This design was run with a modified .lib file in place of the original IHP SG13G2 PDK's. Gate delays, capacitances and power were changed (see the excerpt below), so these are not the results of the original IHP SG13G2. The PDK's .lef, .gds and wire RC files are unchanged.

## src/rtl/timer_counter_pkg.sv

```systemverilog
// -----------------------------------------------------------------------------
// timer_counter_pkg
// Shared constants for the memory-mapped down-counter timer:
//   - word offsets of the three registers (bus addr[3:2])
//   - CTRL bit positions and MODE codes
//   - 2-bit FSM state encodings
// No ports; imported by timer_counter.
// -----------------------------------------------------------------------------
package timer_counter_pkg;

  // Register word offsets
  localparam logic [1:0] TC_CTRL   = 2'd0;
  localparam logic [1:0] TC_PRESET = 2'd1;
  localparam logic [1:0] TC_COUNT  = 2'd2;
  localparam logic [1:0] TC_RSVD   = 2'd3;

  // CTRL register layout (only the low four bits exist)
  localparam int CTRL_W        = 4;
  localparam int CTRL_EN       = 0;
  localparam int CTRL_MODE_LSB = 1;
  localparam int CTRL_MODE_MSB = 2;
  localparam int CTRL_IM       = 3;

  // MODE codes; the two codes with MODE[1]=1 behave as one-shot
  localparam logic [1:0] MODE_ONESHOT = 2'b00;
  localparam logic [1:0] MODE_RELOAD  = 2'b01;

  // FSM state encodings
  localparam logic [1:0] ST_IDLE = 2'd0;
  localparam logic [1:0] ST_LOAD = 2'd1;
  localparam logic [1:0] ST_CNT  = 2'd2;
  localparam logic [1:0] ST_INT  = 2'd3;

endpackage

```

## src/rtl/timer_counter.sv

```systemverilog
// -----------------------------------------------------------------------------
// timer_counter
// Memory-mapped 32-bit down-counter with interrupt on the CPU data-side bus.
// Registers: CTRL @0x0 (EN, MODE, IM), PRESET @0x4, COUNT @0x8 (read-only),
// 0xC reserved (reads 0, writes dropped).
//
// Ports:
//   clk     in   1   system clock, all state on rising edge
//   reset   in   1   asynchronous active-low reset (0 = reset)
//   sel     in   1   bridge select, block addressed this cycle
//   addr    in   2   word offset (bus addr[3:2])
//   we      in   1   write strobe, qualified by sel
//   byteen  in   4   per-byte write enables, byteen[i] -> wdata[8i+7:8i]
//   wdata   in   32  write data
//   rdata   out  32  read data, combinational from addr (ignores sel)
//   irq     out  1   interrupt request (IM & irq_flag), registered
// -----------------------------------------------------------------------------
module timer_counter
  import timer_counter_pkg::*;
#(
  parameter logic [31:0] RESET_PRESET = 32'h0
) (
  input  logic        clk,
  input  logic        reset,
  input  logic        sel,
  input  logic [1:0]  addr,
  input  logic        we,
  input  logic [3:0]  byteen,
  input  logic [31:0] wdata,
  output logic [31:0] rdata,
  output logic        irq
);

  // ---------------------------------------------------------------------------
  // Byte-enable merge: bytes with byteen=1 come from the bus, the rest keep
  // their old value.
  // ---------------------------------------------------------------------------
  function automatic logic [31:0] merge_bytes(
    input logic [31:0] old_val,
    input logic [31:0] new_val,
    input logic [3:0]  be
  );
    logic [31:0] res;
    res = old_val;
    for (int i = 0; i < 4; i++) begin
      if (be[i]) begin
        res[8*i +: 8] = new_val[8*i +: 8];
      end
    end
    return res;
  endfunction

  // ---------------------------------------------------------------------------
  // State
  // ---------------------------------------------------------------------------
  logic [CTRL_W-1:0] ctrl_reg,     ctrl_next;
  logic [31:0]       preset_reg,   preset_next;
  logic [31:0]       count_reg,    count_next;
  logic [1:0]        state_reg,    state_next;
  logic              irq_flag_reg, irq_flag_next;
  logic              irq_reg,      irq_next;

  // CTRL as the FSM would leave it, before any bus write is applied
  logic [CTRL_W-1:0] ctrl_fsm;

  // ---------------------------------------------------------------------------
  // Decoded controls
  // ---------------------------------------------------------------------------
  logic       ctrl_wr;
  logic       preset_wr;
  logic       en;
  logic [1:0] mode;
  logic       auto_reload;

  assign ctrl_wr     = sel & we & (addr == TC_CTRL);
  assign preset_wr   = sel & we & (addr == TC_PRESET);
  assign en          = ctrl_reg[CTRL_EN];
  assign mode        = ctrl_reg[CTRL_MODE_MSB:CTRL_MODE_LSB];
  // MODE codes other than 01 fall back to one-shot behaviour
  assign auto_reload = (mode == MODE_RELOAD);

  // ---------------------------------------------------------------------------
  // FSM, counter and register next-state logic
  // ---------------------------------------------------------------------------
  always_comb begin
    state_next    = state_reg;
    count_next    = count_reg;
    ctrl_fsm      = ctrl_reg;
    irq_flag_next = irq_flag_reg;

    // In auto-reload the flag is a single-cycle pulse: anything set in INT
    // drops again on the following edge.
    if (auto_reload && (state_reg != ST_INT)) begin
      irq_flag_next = 1'b0;
    end

    case (state_reg)
      ST_IDLE: begin
        // Always restart through LOAD so a re-enable reloads PRESET
        if (en) begin
          state_next = ST_LOAD;
        end
      end

      ST_LOAD: begin
        // Uses the PRESET value registered before this edge, so a PRESET
        // write on the same edge only affects the next LOAD.
        count_next = preset_reg;
        state_next = ST_CNT;
      end

      ST_CNT: begin
        if (!en) begin
          state_next = ST_IDLE;
        end else if (count_reg > 32'd1) begin
          count_next = count_reg - 32'd1;
        end else begin
          // Covers COUNT=1 and COUNT=0 (PRESET=0): never wraps below zero
          count_next = 32'd0;
          state_next = ST_INT;
        end
      end

      ST_INT: begin
        irq_flag_next = 1'b1;
        if (auto_reload) begin
          state_next = ST_LOAD;
        end else begin
          ctrl_fsm[CTRL_EN] = 1'b0;
          state_next        = ST_IDLE;
        end
      end

      default: begin
        state_next = ST_IDLE;
      end
    endcase

    // A bus write to CTRL overrides every bit the FSM might have touched,
    // including the EN clear in INT. Only byte 0 holds implemented bits.
    ctrl_next = ctrl_fsm;
    if (ctrl_wr && byteen[0]) begin
      ctrl_next = wdata[CTRL_W-1:0];
    end

    preset_next = preset_reg;
    if (preset_wr) begin
      preset_next = merge_bytes(preset_reg, wdata, byteen);
    end

    // Any CTRL or PRESET access acknowledges the interrupt, and wins over a
    // flag set by INT on the same edge.
    if (ctrl_wr || preset_wr) begin
      irq_flag_next = 1'b0;
    end

    // irq is registered from the next-state values so it always equals
    // IM & irq_flag as seen on the registers.
    irq_next = ctrl_next[CTRL_IM] & irq_flag_next;
  end

  // ---------------------------------------------------------------------------
  // Registers
  // ---------------------------------------------------------------------------
  always_ff @(posedge clk or negedge reset) begin
    if (!reset) begin
      ctrl_reg     <= '0;
      preset_reg   <= RESET_PRESET;
      count_reg    <= '0;
      state_reg    <= ST_IDLE;
      irq_flag_reg <= 1'b0;
      irq_reg      <= 1'b0;
    end else begin
      ctrl_reg     <= ctrl_next;
      preset_reg   <= preset_next;
      count_reg    <= count_next;
      state_reg    <= state_next;
      irq_flag_reg <= irq_flag_next;
      irq_reg      <= irq_next;
    end
  end

  assign irq = irq_reg;

  // ---------------------------------------------------------------------------
  // Read mux, zero latency, independent of sel
  // ---------------------------------------------------------------------------
  always_comb begin
    rdata = 32'd0;
    case (addr)
      TC_CTRL:   rdata = {{(32-CTRL_W){1'b0}}, ctrl_reg};
      TC_PRESET: rdata = preset_reg;
      TC_COUNT:  rdata = count_reg;
      TC_RSVD:   rdata = 32'd0;
      default:   rdata = 32'd0;
    endcase
  end

endmodule
```

## config.mk

```make
export PLATFORM = ihp-sg13g2
export DESIGN_NAME = timer_counter
export DESIGN_NICKNAME = d
export VERILOG_FILES = /design/src/rtl/timer_counter_pkg.sv /design/src/rtl/timer_counter.sv
export SDC_FILE = /design/constraint.sdc
export NUM_CORES = 1
export LEC_CHECK = 0
export ABC_AREA = 1
export BUFFER_PORTS_ARGS = -buffer_cell sg13g2_buf_2
export CAP_MARGIN = 0
export CORE_MARGIN = 25
export CORE_UTILIZATION = 40
export CTS_CLUSTER_SIZE = 5
export DETAILED_ROUTE_END_ITERATION = 12
export LIB_FILES = /design/modified/sg13g2_stdcell_typ_1p20V_25C.lib
export PLACE_DENSITY_LB_ADDON = 0.1
export SKIP_LAST_GASP = 1
export SLEW_MARGIN = 20
export SYNTH_ARGS = -nofsm -noshare
export SYNTH_HDL_FRONTEND = slang
export SYNTH_SLANG_ARGS = --single-unit
export TNS_END_PERCENT = 50
```

## constraint.sdc

```tcl
create_clock -name clk -period 1.5 [get_ports clk]
set_clock_uncertainty 0.05 [all_clocks]
set_input_delay 0.225 -clock clk [delete_from_list [all_inputs] [get_ports clk]]
set_output_delay 0.225 -clock clk [all_outputs]
set_load 0.01 [all_outputs]
```

## ihp-sg13g2_excerpts/config.mk

```make
# Some lines of ihp-sg13g2/config.mk
# A value set with ?= is a default, which the design's own settings replace.
export DONT_USE_CELLS += \
sg13g2_lgcp_1 \
sg13g2_sighold \
sg13g2_slgcp_1 \
sg13g2_dfrbp_2
export IO_PLACER_V ?= Metal2
export IO_PLACER_H ?= Metal3
export CORE_MARGIN ?= 17.5
export PLACE_DENSITY ?= 0.65
export MIN_ROUTING_LAYER    ?= Metal2
export MAX_ROUTING_LAYER    ?= Metal5
```

## ihp-sg13g2_excerpts/tech.lef

```lef
# Some lines of ihp-sg13g2/lef/sg13g2_tech.lef
LAYER Metal1
  TYPE ROUTING ;
  DIRECTION HORIZONTAL ;
  PITCH 0.42 ;
  WIDTH 0.16 ;
END Metal1
LAYER Metal2
  TYPE ROUTING ;
  DIRECTION VERTICAL ;
  PITCH 0.48 ;
  WIDTH 0.20 ;
END Metal2
LAYER Metal3
  TYPE ROUTING ;
  DIRECTION HORIZONTAL ;
  PITCH 0.42 ;
  WIDTH 0.20 ;
END Metal3
LAYER Metal4
  TYPE ROUTING ;
  DIRECTION VERTICAL ;
  PITCH 0.48 ;
  WIDTH 0.20 ;
END Metal4
LAYER Metal5
  TYPE ROUTING ;
  DIRECTION HORIZONTAL ;
  PITCH 0.42 ;
  WIDTH 0.20 ;
END Metal5
# Some lines of ihp-sg13g2/lef/sg13g2_stdcell.lef
SITE CoreSite
  CLASS CORE ;
  SIZE 0.48 BY 3.78 ;
END CoreSite
```

## ihp-sg13g2_excerpts/setRC.tcl

```tcl
# Some lines of ihp-sg13g2/setRC.tcl
# kohm/um and pF/um, for estimates until the routed wires are extracted.
set_layer_rc -layer Metal2 -resistance 2.53519E-03 -capacitance 1.69121E-04
set_layer_rc -layer Metal3 -resistance 1.54329E-03 -capacitance 1.82832E-04
set_layer_rc -layer Metal4 -resistance 6.31424E-04 -capacitance 1.66454E-04
set_layer_rc -layer Metal5 -resistance 6.84051E-04 -capacitance 8.57431E-05
set_wire_rc -signal -resistance 2.07259E-03 -capacitance 1.73072E-04
set_wire_rc -clock -resistance 2.48603E-03 -capacitance 1.44812E-04
```

## ihp-sg13g2_excerpts/modified/cells.lib

```liberty
/* Modified .lib (not the original IHP SG13G2 values) */
/* An excerpt, not the whole library; the values are the modified ones that the flow read. Cells:
   for some kinds of gate, the type with the most total area after synthesis (run 1). It also covers
   part of the worst setup path after layout (run 1). Some of that path's arcs have their delay
   table, with only the index points near the path's slews and loads. Further tables are examples,
   with their first few index points only. Everything else is left out. */
/* /design/modified/sg13g2_stdcell_typ_1p20V_25C.lib (modified) */
library (sg13g2_stdcell_typ_1p20V_25C) {
  delay_model : table_lookup;
  capacitive_load_unit (1,pf);
  leakage_power_unit : "1pW";
  time_unit : "1ns";
  voltage_unit : "1V";
  nom_voltage : 1.2;
  power_lut_template (POWER_7x7ds1) {
    variable_1 : input_transition_time;
    variable_2 : total_output_net_capacitance;
  }
  lu_table_template (TIMING_DELAY_7x7ds1) {
    variable_1 : input_net_transition;
    variable_2 : total_output_net_capacitance;
  }
  power_lut_template (passive_POWER_7x1ds1) {
    variable_1 : input_transition_time;
  }
  cell (sg13g2_a21oi_1) {
    area : 9.072;
    cell_leakage_power : 87.0025;
    pin (Y) {
      direction : "output";
      function : "!((A1*A2)+B1)";
      timing () {
        related_pin : "A1";
        timing_sense : negative_unate;
        timing_type : combinational;
        cell_fall (TIMING_DELAY_7x7ds1) {
          index_1 ("0.0186, 0.0966");
          index_2 ("0.001, 0.0234, 0.039");
          values ( \
            "0.0315898, 0.107422, 0.158642", \
            "0.0549061, 0.14103, 0.192713" \
          );
        }
      }
    }
    pin (A1) {
      direction : "input";
      capacitance : 0.00313448;
    }
    pin (A2) {
      direction : "input";
      capacitance : 0.00317147;
    }
    pin (B1) {
      direction : "input";
      capacitance : 0.00299342;
    }
  }
  cell (sg13g2_and2_1) {
    area : 9.072;
    cell_leakage_power : 57.7962;
    pin (X) {
      direction : "output";
      function : "(A*B)";
      timing () {
        related_pin : "A";
        timing_sense : positive_unate;
        timing_type : combinational;
        cell_rise (TIMING_DELAY_7x7ds1) {
          index_1 ("0.0186, 0.0966, 0.174");
          index_2 ("0.001, 0.0234, 0.039");
          values ( \
            "0.0417674, 0.0851017, 0.112635", \
            "0.0620469, 0.105994, 0.133479", \
            "0.0753549, 0.119823, 0.14745" \
          );
        }
      }
    }
    pin (A) {
      direction : "input";
      capacitance : 0.00203405;
    }
    pin (B) {
      direction : "input";
      capacitance : 0.0020289;
    }
  }
  cell (sg13g2_buf_1) {
    area : 7.2576;
    cell_leakage_power : 57.3648;
    pin (X) {
      direction : "output";
      function : "A";
      timing () {
        related_pin : "A";
        timing_sense : positive_unate;
        timing_type : combinational;
        cell_rise (TIMING_DELAY_7x7ds1) {
          index_1 ("0.0186, 0.0966, 0.174");
          index_2 ("0.001, 0.0234, 0.039");
          values ( \
            "0.0467188, 0.108396, 0.149358", \
            "0.0779958, 0.140274, 0.181302", \
            "0.0975607, 0.160532, 0.201482" \
          );
        }
      }
    }
    pin (A) {
      direction : "input";
      capacitance : 0.00224076;
    }
  }
  cell (sg13g2_dfrbpq_1) {
    area : 48.9888;
    cell_leakage_power : 255.258;
    pin (Q) {
      direction : "output";
      function : "IQ";
      timing () {
        related_pin : "CLK";
        timing_sense : non_unate;
        timing_type : rising_edge;
        cell_fall (TIMING_DELAY_7x7ds1) {
          index_1 ("0.0186, 0.0966");
          index_2 ("0.001, 0.0234");
          values ( \
            "0.137314, 0.186115", \
            "0.170786, 0.219699" \
          );
        }
      }
    }
    pin (CLK) {
      direction : "input";
      capacitance : 0.00288047;
      internal_power () {
        rise_power (passive_POWER_7x1ds1) {
          index_1 ("0.0186, 0.0966, 0.174");
          values ( \
            "0.0149132, 0.0143917, 0.0144273" \
          );
        }
      }
    }
    pin (D) {
      direction : "input";
      capacitance : 0.0014764;
    }
    pin (RESET_B) {
      direction : "input";
      capacitance : 0.00529013;
    }
    ff (IQ,IQN) {
      clear : "RESET_B'";
      clocked_on : "CLK";
      next_state : "D";
    }
  }
  cell (sg13g2_inv_1) {
    area : 5.4432;
    cell_leakage_power : 29.6115;
    pin (Y) {
      direction : "output";
      function : "!(A)";
      timing () {
        related_pin : "A";
        timing_sense : negative_unate;
        timing_type : combinational;
        cell_rise (TIMING_DELAY_7x7ds1) {
          index_1 ("0.0186, 0.0966, 0.174");
          index_2 ("0.001, 0.0234");
          values ( \
            "0.0217986, 0.0899907", \
            "0.0422234, 0.135022", \
            "0.0524269, 0.170692" \
          );
        }
      }
    }
    pin (A) {
      direction : "input";
      capacitance : 0.00266673;
    }
  }
  cell (sg13g2_mux2_1) {
    area : 18.144;
    cell_leakage_power : 177.364;
    pin (X) {
      direction : "output";
      function : "(!S*A0)+(S*A1)";
      timing () {
        related_pin : "A0";
        timing_sense : positive_unate;
        timing_type : combinational;
        cell_rise (TIMING_DELAY_7x7ds1) {
          index_1 ("0.0186, 0.0966");
          index_2 ("0.001, 0.0234");
          values ( \
            "0.0590995, 0.111927", \
            "0.0856657, 0.138743" \
          );
        }
      }
    }
    pin (A0) {
      direction : "input";
      capacitance : 0.00250249;
    }
    pin (A1) {
      direction : "input";
      capacitance : 0.00259615;
    }
    pin (S) {
      direction : "input";
      capacitance : 0.00454528;
    }
  }
  cell (sg13g2_nand2_1) {
    area : 7.2576;
    cell_leakage_power : 51.1847;
    pin (Y) {
      direction : "output";
      function : "!(A*B)";
      internal_power () {
        related_pin : "B";
        rise_power (POWER_7x7ds1) {
          index_1 ("0.0186, 0.0966, 0.174");
          index_2 ("0.001, 0.0234, 0.039");
          values ( \
            "0.00226342, 0.00243461, 0.00240597", \
            "0.00208641, 0.00227666, 0.00228269", \
            "0.0022214, 0.0022051, 0.00224816" \
          );
        }
      }
    }
    pin (A) {
      direction : "input";
      capacitance : 0.00288593;
    }
    pin (B) {
      direction : "input";
      capacitance : 0.00297812;
    }
  }
  cell (sg13g2_nand4_1) {
    area : 10.8864;
    pin (Y) {
      direction : "output";
      function : "!(A*B*C*D)";
      timing () {
        related_pin : "A";
        timing_sense : negative_unate;
        timing_type : combinational;
        cell_fall (TIMING_DELAY_7x7ds1) {
          index_1 ("0.0966, 0.174");
          index_2 ("0.001, 0.0234");
          values ( \
            "0.0641285, 0.207516", \
            "0.0783113, 0.233114" \
          );
        }
      }
    }
    pin (A) {
      direction : "input";
      capacitance : 0.00287103;
    }
    pin (B) {
      direction : "input";
      capacitance : 0.00301034;
    }
    pin (C) {
      direction : "input";
      capacitance : 0.00302907;
    }
    pin (D) {
      direction : "input";
      capacitance : 0.00299934;
    }
  }
  cell (sg13g2_nor2_1) {
    area : 7.2576;
    cell_leakage_power : 57.2172;
    pin (Y) {
      direction : "output";
      function : "!(A+B)";
    }
    pin (A) {
      direction : "input";
      capacitance : 0.0022501;
    }
    pin (B) {
      direction : "input";
      capacitance : 0.0021601;
    }
  }
  cell (sg13g2_nor2b_2) {
    area : 12.7008;
    pin (Y) {
      direction : "output";
      function : "!(A+!B_N)";
      timing () {
        related_pin : "A";
        timing_sense : negative_unate;
        timing_type : combinational;
        cell_rise (TIMING_DELAY_7x7ds1) {
          index_1 ("0.174, 0.3294");
          index_2 ("0.001, 0.0468");
          values ( \
            "0.0592351, 0.226389", \
            "0.0731053, 0.281917" \
          );
        }
      }
    }
    pin (A) {
      direction : "input";
      capacitance : 0.00419702;
    }
    pin (B_N) {
      direction : "input";
      capacitance : 0.00198355;
    }
  }
  cell (sg13g2_o21ai_1) {
    area : 9.072;
    cell_leakage_power : 79.7832;
    pin (Y) {
      direction : "output";
      function : "!((A1+A2)*B1)";
      timing () {
        related_pin : "A2";
        timing_sense : negative_unate;
        timing_type : combinational;
        cell_rise (TIMING_DELAY_7x7ds1) {
          index_1 ("0.0186, 0.0966, 0.174");
          index_2 ("0.001, 0.0234");
          values ( \
            "0.0573141, 0.212037", \
            "0.0861395, 0.246952", \
            "0.106371, 0.281059" \
          );
        }
      }
      internal_power () {
        related_pin : "B1";
        rise_power (POWER_7x7ds1) {
          index_1 ("0.0186, 0.0966, 0.174");
          index_2 ("0.001, 0.0234, 0.039");
          values ( \
            "0.00260647, 0.00339688, 0.00338515", \
            "0.00237043, 0.00303362, 0.0030936", \
            "0.00259863, 0.00281099, 0.00302085" \
          );
        }
      }
    }
    pin (A1) {
      direction : "input";
      capacitance : 0.00259609;
    }
    pin (A2) {
      direction : "input";
      capacitance : 0.00257226;
    }
    pin (B1) {
      direction : "input";
      capacitance : 0.00247142;
    }
  }
  cell (sg13g2_xnor2_1) {
    area : 14.5152;
    cell_leakage_power : 77.9068;
    pin (Y) {
      direction : "output";
      function : "!(A^B)";
      timing () {
        related_pin : "A";
        timing_sense : non_unate;
        timing_type : combinational;
        cell_rise (TIMING_DELAY_7x7ds1) {
          index_1 ("0.0186, 0.0966, 0.174");
          index_2 ("0.001, 0.0234");
          values ( \
            "0.0489565, 0.167773", \
            "0.073744, 0.196725", \
            "0.0891425, 0.22173" \
          );
        }
      }
    }
    pin (A) {
      direction : "input";
      capacitance : 0.00562179;
    }
    pin (B) {
      direction : "input";
      capacitance : 0.00508831;
    }
  }
}
```

(results with the modified .lib)
# Use of the excerpt's cells after synthesis (run 1)
[synth_cells_by_type]
columns = ["lib_cell", "count", "total_area_um2"]
rows = [
  ["dfrbpq_1", 72, 3527.2],
  ["nand2_1", 81, 587.9],
  ["o21ai_1", 59, 535.2],
  ["mux2_1", 28, 508.0],
  ["a21oi_1", 41, 372.0],
  ["nor2_1", 41, 297.6],
  ["inv_1", 51, 277.6],
  ["buf_1", 22, 159.7],
  ["nand4_1", 6, 65.3],
  ["and2_1", 6, 54.4],
  ["xnor2_1", 2, 29.0],
  ["nor2b_2", 1, 12.7],
  ["other types (15)", 73, 759.1],
  ["all cells", 483, 7185.7],
]

# Cell delays on the worst setup path of the routed design (run 1)
# With extracted wires. A load is pins plus wire; the timer also models wire resistance, so a delay can differ from the table's value at that load.
[layout_launch]
kind = "reg2reg"
launch_clock_arrival_ns = 0.3053
[layout_path_arcs]
columns = ["lib_cell", "pins", "edges", "input_wire_delay_ns", "input_slew_ns", "fanout", "output_load_pF", "cell_delay_ns"]
rows = [
  ["dfrbpq_1", "CLK to Q", "rise to fall", 0.0000, 0.0296, 4, 0.0166, 0.1758],
  ["nor2_2", "A to Y", "fall to rise", 0.0002, 0.0523, 4, 0.0170, 0.0953],
  ["nand2_2", "B to Y", "rise to fall", 0.0001, 0.0844, 3, 0.0134, 0.0642],
  ["nor2_2", "B to Y", "fall to rise", 0.0001, 0.0454, 5, 0.0188, 0.0919],
  ["nand4_1", "B to Y", "rise to fall", 0.0002, 0.0914, 5, 0.0238, 0.2172],
  ["nor2b_2", "A to Y", "fall to rise", 0.0004, 0.2220, 7, 0.0316, 0.1834],
  ["nand4_1", "A to Y", "rise to fall", 0.0003, 0.1681, 3, 0.0104, 0.1414],
  ["o21ai_1", "A2 to Y", "fall to rise", 0.0001, 0.1234, 1, 0.0046, 0.1197],
  ["a21oi_1", "A1 to Y", "rise to fall", 0.0001, 0.0923, 1, 0.0042, 0.0657],
]
[layout_path_end]
t_arrival_ns = 1.4615
t_required_ns = 1.6494
path_slack_ns = 0.1879

(results with the modified .lib)
==> results of run 1 <==
==> path summary, 6_finish.rpt <==
path | start | endpoint | slack (ps) | depth (start not counted)
worst max-delay path | count_reg[1] | count_reg[31] | 190 | 8
worst min-delay path | wdata[24] | preset_reg[24] | 30 | 2
worst max register to register | count_reg[1] | count_reg[31] | 190 | 8
worst min register to register | preset_reg[3] | preset_reg[3] | 220 | 2
max in group asynchronous | reset | count_reg[31] | 870 | 3
min in group asynchronous | reset | ctrl_reg[3] | 80 | 1
==> area by class of cell <==
type / count / area (sq um) / area share [%]
flip-flops and latches: 72 / 3530 / 39.9
clock inverters: 8 / 43.5 / 0.493
clock buffers: 17 / 392 / 4.44
repair buffers: 149 / 1440 / 16.3
multi-input cells: 327 / 3110 / 35.2
inverters: 56 / 314 / 3.55
==> cell families (layout without fill, tap and decap cells) <==
group / after synthesis / after routing / synth area share, %
multiplexers: 28 / 28 / 7.07
XOR/XNOR: 2 / 2 / 0.404
buffers and inverters: 84 / 230 / 7.63
AND/OR/NAND/NOR: 166 / 166 / 18.5
flip-flops: 72 / 72 / 49.1
AO/OA/AOI/OAI: 131 / 131 / 17.3
==> timing repair <==
action                                 4_1_cts  5_1_grt
setup endpoints to repair                    0        1
endpoints found under the hold margin        0       21
hold buffers                                 0       21
==> power by group <==
part,switching (W),internal [W]
clock network,0.000547,0.00121
logic,0.00117,0.00108
registers,0.000317,0.00483
total,0.00203,0.00713
==> stage by stage <==
| step | setup WS [ps] | cell area, sq um | total power [W] | hold slack (ps) |
|---|---|---|---|---|
| detailed placement | 183 | 8050 | 0.00740 | 208 |
| finish | 188 | 8830 | 0.00916 | 26.0 |
| floorplan | 434 | 7190 | 0.00659 | 188 |
| CTS | 169 | 8490 | 0.00917 | 7.50 |
| global route | 0.517 | 8830 | 0.00965 | 0.472 |
| global placement | 280 | 8050 | 0.00737 | 207 |
==> metal layers <==
layer / wire length, um / GRT usage (%)
Metal2: 8530 / 15.8
Metal3: 6830 / 10.1
Metal4: 184 / 0
Metal5: 7 / 0
==> synth_stat cells, drive strengths merged <==
cell,instances,area share [%]
nor4,1,0.15
nand3,14,1.8
nand4,6,0.91
nand3b,1,0.18
inv,56,4.4
nor3,4,0.61
nor2,48,5.2
xnor2,2,0.40
a21o,1,0.18
o21ai,59,7.4
nand2b,1,0.13
nor2b,2,0.30
a21oi,41,5.2
a22oi,30,4.5
mux2,28,7.1
nand2,83,8.5
dfrbpq,72,49
buf,28,3.3
and2,6,0.76
==> reports/results.txt, run 1 <==
Worst path bufs/invs - 0
Most common cell after layout, fill and taps aside - buf_2
Part of the cycle the worst path needs - 87.5%
Worst-margin pin slew - 250 ps
Io pins - 75
All-Layer GR Usage - 6.33%
GRT overflow - 0
GPL Wtd Cong - 0.498
Post-route ant nets - 0
Core area - 0.0177 sq mm
Hpwl dp - 12.4 mm
Setup CP Type - flop to flop
Max-slew headroom - 90.0%
Worst setup SP type - flop
Minimum clock period - 1310 ps
Hold Crit Class - primary input to flop
Core Rows - 35
CP max-delay cell - nand4_1
TNS Setup - 0 ps
Post-synthesis sequential area ratio - 49.1%
Share of layout cells above drive strength 1 - 18.8%
Final setup vio count - 0
Required @ worst endpoint - 1650 ps
Leading cell types in the layout, fill and taps excluded - 82 x buf_2, 81 x nand2_1, 72 x dfrbpq_1, 59 x inv_1, 59 x o21ai_1
Pin count of the biggest net entering global routing - 17
Clk slew on worst S/H paths - 30 ps
TritonCTS Sinks - 72
Vias in the first global route - 3,810
Post-CTS setup buffer count - 0
DRC - 0
Die ar. - 0.0339 sq mm
# resized after CTS - 0
Non-Filler Instances - 629
VDD IR max - 32,900 uV
Top delay family on crit path - simple AND/OR/NAND/NOR gates
Final hold vios - 0
H-tree levels - 4
CTS buffer count - 17
Detailed Route WL - 15.5 mm
Syn. warnings - 1
Syn Area/Cell - 14.9 sq um
WL per Instance - 24.7 um
Setup crit end kind - flop
CP cell instances - nor2_2 -> nand2_2 -> nor2_2 -> nand4_1 -> nor2b_2 -> nand4_1 -> o21ai_1 -> a21oi_1
Yosys reg bits - 72
Initial antenna violation count - 0
Placed Cells - 583
Initial DRC count - 158
Failing checks - fanout limit
DIE WIDTH - 184 um
Antenna diodes - 0
CTS Root Cell - buf_4
Max Freq - 762 MHz
Distinct cells, synth - 27
PD cells - 1040 mW/mm^2
DRT Pass-1 Iters - 4
Synth-to-layout area growth - 22.9%
Max Slew Vio Count - 0
Fin nets - 665
P_leak - 363 nW
RSZ-0062 raised after global routing - no
Die Height - 184 um
PortBufs - 74
# fillers - 1,069
Maxcap violations - 0
Tap Cells - 0
Finished Core Util - 50.0%
Cells after Synth - 483
Critical Path Max Stage Delay - 220 ps
Worst-case clock buffer depth - 2
Max-fanout violation count - 1
CTS tree - done
Global-route wire length before repair - 24.3 mm
Netlist Area Pre-Place - 0.00719 sq mm
Syn nets - 525
Status - finished with violations
Starting Density - 40.7%
Number of vias per cell - 5.73
Max Fanout on Critical Path - 7
DR vias - 3,604
Later-pin clock latency in the skew report - 310 ps
CP arrival - 1460 ps
Power figures use the tool's default switching activity.
==> run 2, diff against run 1 <==
--- a/config.mk
+++ b/config.mk
@@ -8,9 +8,8 @@
 export ABC_AREA = 1
 export BUFFER_PORTS_ARGS = -buffer_cell sg13g2_buf_2
 export CAP_MARGIN = 0
-export CORE_MARGIN = 25
+export CORE_MARGIN = 20
 export CORE_UTILIZATION = 40
-export CTS_CLUSTER_SIZE = 5
 export DETAILED_ROUTE_END_ITERATION = 12
 export LIB_FILES = /design/modified/sg13g2_stdcell_typ_1p20V_25C.lib
 export PLACE_DENSITY_LB_ADDON = 0.1
(results with the modified .lib)
==> run 2 against run 1 <==
Compared with the run above:
- the run still ends with fanout limit unresolved
- fmax up 5.6%
- sequential power barely moved
- via count grew 0.47%
- final cell count shrank 0.16%
- first-iteration DRC count shrank 3.2%
- die area shrank 11%
- clock power hardly changed
- register-to-register slack better by 70 ps
- count of clock-buffer cells in the layout did not move
- critical endpoint is now rdata[12]
- largest cell class unchanged
- largest power group unchanged
==> reports/results.txt, run 2 (synthesized netlist as in run 1, its figures left out) <==
Pin count of the biggest net entering global routing - 17
Worst setup margin - 258 ps
CP arrival - 970 ps
Hpwl dp - 12.2 mm
Tap Cells - 0
Post-route ant nets - 0
All-Layer GR Usage - 7.13%
Hold Crit Class - primary input to flop
Failing checks - fanout limit
Later-pin clock latency in the skew report - 320 ps
Die Height - 174 um
VDD IR max - 19,100 uV
Most common cell after layout, fill and taps aside - buf_2
Worst R2R Start - count_reg[9]
Setup CP Type - primary input to output port
Worst hold path depth - 2
Initial DRC count - 153
Required @ worst endpoint - 1220 ps
Vias in the first global route - 3,788
Post-CTS Hold Buffers - 1
Setup WS pre-CTS - 248 ps
RSZ-0062 raised after global routing - no
Setup crit end kind - output port
CTS buffer count - 17
Critical Path Max Stage Delay - 150 ps
Antenna diodes - 0
DR vias - 3,621
TNS Setup - 0 ps
Minimum clock period - 1240 ps
Final setup vio count - 0
Share of layout cells above drive strength 1 - 19.3%
Worst hold start - wdata[9]
Core Rows - 34
R2R cell count - 10
Io pins - 75
CTS tree - done
Finished Core Util - 51.7%
Post-CTS setup buffer count - 0
Max-fanout violation count - 1
P_leak - 345 nW
Max Slew Vio Count - 0
Maxcap violations - 0
TritonCTS Sinks - 72
Starting Density - 41.9%
WL per Instance - 24.9 um
Worst-margin pin slew - 331 ps
Final hold vios - 0
Hold EP - preset_reg[9]
Part of the cycle the worst path needs - 82.8%
Worst setup SP type - primary input
Core area - 0.0171 sq mm
PortBufs - 74
Crit Reg-Reg Endpoint - count_reg[5]
R2r setup slk - 260 ps
Detailed Route WL - 15.6 mm
Global-route wire length before repair - 24.6 mm
GPL Wtd Cong - 0.517
DIE WIDTH - 174 um
PD cells - 1040 mW/mm^2
Initial antenna violation count - 0
Max Freq - 805 MHz
CP max-delay cell - inv_1
Fin nets - 664
Clk slew on worst S/H paths - 30 ps
Die ar. - 0.0303 sq mm
Leading cell types in the layout, fill and taps excluded - 86 x buf_2, 81 x nand2_1, 72 x dfrbpq_1, 59 x inv_1, 59 x o21ai_1
Number of vias per cell - 5.77
CTS Root Cell - buf_4
Max Fanout on Critical Path - 8
Worst-case clock buffer depth - 2
Synth-to-layout area growth - 23.3%
H-tree levels - 4
Top delay family on crit path - buffers and inverters
# resized after CTS - 0
Worst path bufs/invs - 6
DRC - 0
CP cell instances - buf_2 -> inv_1 -> nor2_1 -> inv_1 -> buf_4 -> buf_4 -> o21ai_1 -> buf_2
DRT Pass-1 Iters - 4
Max-slew headroom - 86.8%
Status - finished with violations
GRT overflow - 0
run 2: cell count changes in the layout (fill, tap and decap cells not counted):
cell           previous run  this run
buf_2                    82        86
dlygate4sd3_1            21        25
buf_4                     4         3
buf_1                    43        35
run 2: worst max path at each step:
stage,startpoint,end,cells after the start
6_report,addr[1],rdata[12],8
5_1_grt,count_reg[9],count_reg[8],10
4_1_cts,count_reg[9],count_reg[8],10
3_5_place_dp,addr[1],rdata[12],8
3_3_place_gp,addr[1],rdata[13],8
2_1_floorplan,addr[1],rdata[11],5
run 2: final cells by class:
cell class                      count  area (sq um)
Fill cell                        1017          8290
Sequential cell                    72          3530
Multi-Input combinational cell    327          3110
Timing Repair Buffer              148          1470
Clock buffer                       17           392
Inverter                           56           314
Clock inverter                      8          43.5
run 2: metrics by stage:
stage                     hold slack [ps]  instance area, sq um  instances  total power, W
after floorplan                       188                  7190        483         0.00659
after global placement                209                  8020        578         0.00734
after detailed placement              209                  8020        578         0.00737
after CTS                           0.303                  8470        604         0.00917
after global routing                0.451                  8860        628         0.00962
final                                14.9                  8860        628         0.00918
run 2: layer usage:
metal	wire, um	global-route usage (%)	vias to the layer above
Metal1	-	-	1955
Metal2	8440	18.0	1622
Metal3	6920	11.3	44
Metal4	267	0	0
Metal5	0	0	-
run 2: power breakdown:
part | internal (W) | switching (W) | total, W
registers | 0.00483 | 0.000318 | 0.00515
logic | 0.00107 | 0.00116 | 0.00223
clock network | 0.00122 | 0.000575 | 0.00179
total | 0.00712 | 0.00205 | 0.00918
==> run 3, diff against run 2 <==
==> constraint.sdc (replaced) <==
create_clock -name clk -period 1.3 [get_ports clk]
set_clock_uncertainty 0.05 [all_clocks]
set_input_delay 0.195 -clock clk [delete_from_list [all_inputs] [get_ports clk]]
set_output_delay 0.195 -clock clk [all_outputs]
set_load 0.01 [all_outputs]
(results with the modified .lib)
==> run 3 against run 2 <==
Compared with the run above:
- the flow still finishes with violations (fanout limit)
- critical endpoint is now count_reg[24]
- largest cell class unchanged
- count of clock-buffer cells in the layout is the same
- critical path type is now flop to flop
- register-to-register slack got worse by 130 ps
- sequential cell count unchanged
- worst hold slack better by 1.3 ps
==> reports/results.txt, run 3 (synthesized netlist as in run 1, its figures left out) <==
Status - finished with violations
Failing checks - fanout limit
Starting Density - 41.9%
Core Rows - 34
GR peak layer - Metal2
Max-fanout violation count - 1
CP Depth - 10
CTS buffer count - 17
PortBufs - 74
Metal2 usage - 18.0%
Metal3 Track Usage GR - 11.4%
VDD IR max - 28,200 uV
Worst-case clock buffer depth - 2
Most common cell after layout, fill and taps aside - buf_2
R2r setup slk - 130 ps
WL per Instance - 24.2 um
Placed Cells - 585
Share of power burned in registers - 55.7%
Internal power - 0.00831 W
Synth-to-layout area growth - 26.6%
CTS Root Cell - buf_4
Net Sw Frac - 22.1%
Critical Path Max Stage Delay - 190 ps
Later-pin clock latency in the skew report - 310 ps
Detailed Route WL - 15.5 mm
TNS Setup - 0 ps
Maxcap violations - 0
TritonCTS Sinks - 72
Die ar. - 0.0303 sq mm
# fillers - 992
Metal4 GRT Util - 0%
DRT Pass-1 Iters - 4
Initial DRC count - 195
Net Sw Power - 0.00235 W
Die Height - 174 um
Setup CP Type - flop to flop
Share of layout cells above drive strength 1 - 19.5%
CP max-delay cell - dfrbpq_1
DR vias - 3,694
PD cells - 1170 mW/mm^2
Max-slew headroom - 90.4%
CP cell instances - nor2_2 -> nand2_2 -> nor2_2 -> nand4_1 -> buf_2 -> nor2b_2 -> buf_2 -> a21oi_1 -> nand3b_1 -> a22oi_1
P_leak - 340 nW
Top delay family on crit path - simple AND/OR/NAND/NOR gates
Final hold vios - 0
DIE WIDTH - 174 um
Vias in the first global route - 3,989
R2R cell count - 10
GPL Wtd Cong - 0.525
Number of vias per cell - 5.76
Setup crit end kind - flop
Global-route wire length before repair - 25.0 mm
Max Fanout on Critical Path - 8
Worst hold path depth - 3
Part of the cycle the worst path needs - 90.0%
CTS tree - done
CP startpoint - count_reg[1]
Final setup vio count - 0
Worst R2R Start - count_reg[1]
H-tree levels - 4
Fin nets - 677
Pin count of the biggest net entering global routing - 17
Worst path bufs/invs - 2
RSZ-0062 raised after global routing - no
GRT overflow - 0
Tap Cells - 0
Initial antenna violation count - 0
Non-Filler Instances - 641
Comb power frac - 25.2%
Core area - 0.0171 sq mm
Max Slew Vio Count - 0
Required @ worst endpoint - 1450 ps
CP arrival - 1320 ps
Hpwl dp - 12.1 mm
Clk slew on worst S/H paths - 30 ps
DRC - 0
Worst setup SP type - flop
Worst hold start - wdata[2]
Antenna diodes - 0
Clock network power share - 19.1%
Minimum clock period - 1170 ps
All-Layer GR Usage - 7.15%
Worst-margin pin slew - 240 ps
Max Freq - 855 MHz
Post-route ant nets - 0
Leading cell types in the layout, fill and taps excluded - 83 x buf_2, 81 x nand2_1, 72 x dfrbpq_1, 59 x inv_1, 59 x o21ai_1
Hold Crit Class - primary input to flop
Crit Reg-Reg Endpoint - count_reg[24]
Io pins - 75
Critical path endpoint - count_reg[24]
Pwr Total - 0.0107 W
## run 3: stage by stage
step	setup slack (ps)	hold slack [ps]	util (%)	cell area, sq um
detailed placement	76.0	207	47.5	8150
CTS	55.2	1.77	52.9	9070
finish	130	16.2	53.0	9100
floorplan	245	188	-	7190
global placement	91.0	208	47.5	8150
global route	12.3	6.55	53.0	9100
## run 3: worst min-delay path by stage
stage and endpoint:
2_1_floorplan irq_flag_reg, 3_3_place_gp ctrl_reg[1], 3_5_place_dp preset_reg[3], 4_1_cts ctrl_reg[2], 5_1_grt preset_reg[2], 6_report ctrl_reg[2]
## run 3: tightest hold or removal path: stages
cell     delay (ps)
buf_2            50
inv_1            40
o21ai_1          60
## run 3: per-layer routing
metal	wire [um]	up-vias
Metal5	2	-
Metal4	176	2
Metal3	6770	39
Metal2	8530	1665
Metal1	-	1988
## run 3: power by group through the flow
stage	combinational, W	clock (W)	sequential (W)
floorplan	0.00175	0	0.00585
global placement	0.00256	0	0.00597
detailed placement	0.00260	0	0.00598
CTS	0.00269	0.00206	0.00595
global route	0.00299	0.00217	0.00602
finish	0.00269	0.00203	0.00594
## run 3: cell type report
type,instances,area [sq um],area share [%]
inverter,56,314,3.45
multi-input combinational,327,3120,34.3
timing repair buffer,161,1700,18.7
sequential,72,3530,38.8
clock inverter,8,43.5,0.479
clock buffer,17,392,4.31
## run 3: timing repair
| action | in CTS | in global routing |
|---|---|---|
| endpoints found under the hold margin | 30 | 1 |
| setup buffers | 0 | 0 |
| setup endpoints to repair | 0 | 10 |
| gates resized for setup | 0 | 2 |
| hold buffers | 30 | 1 |
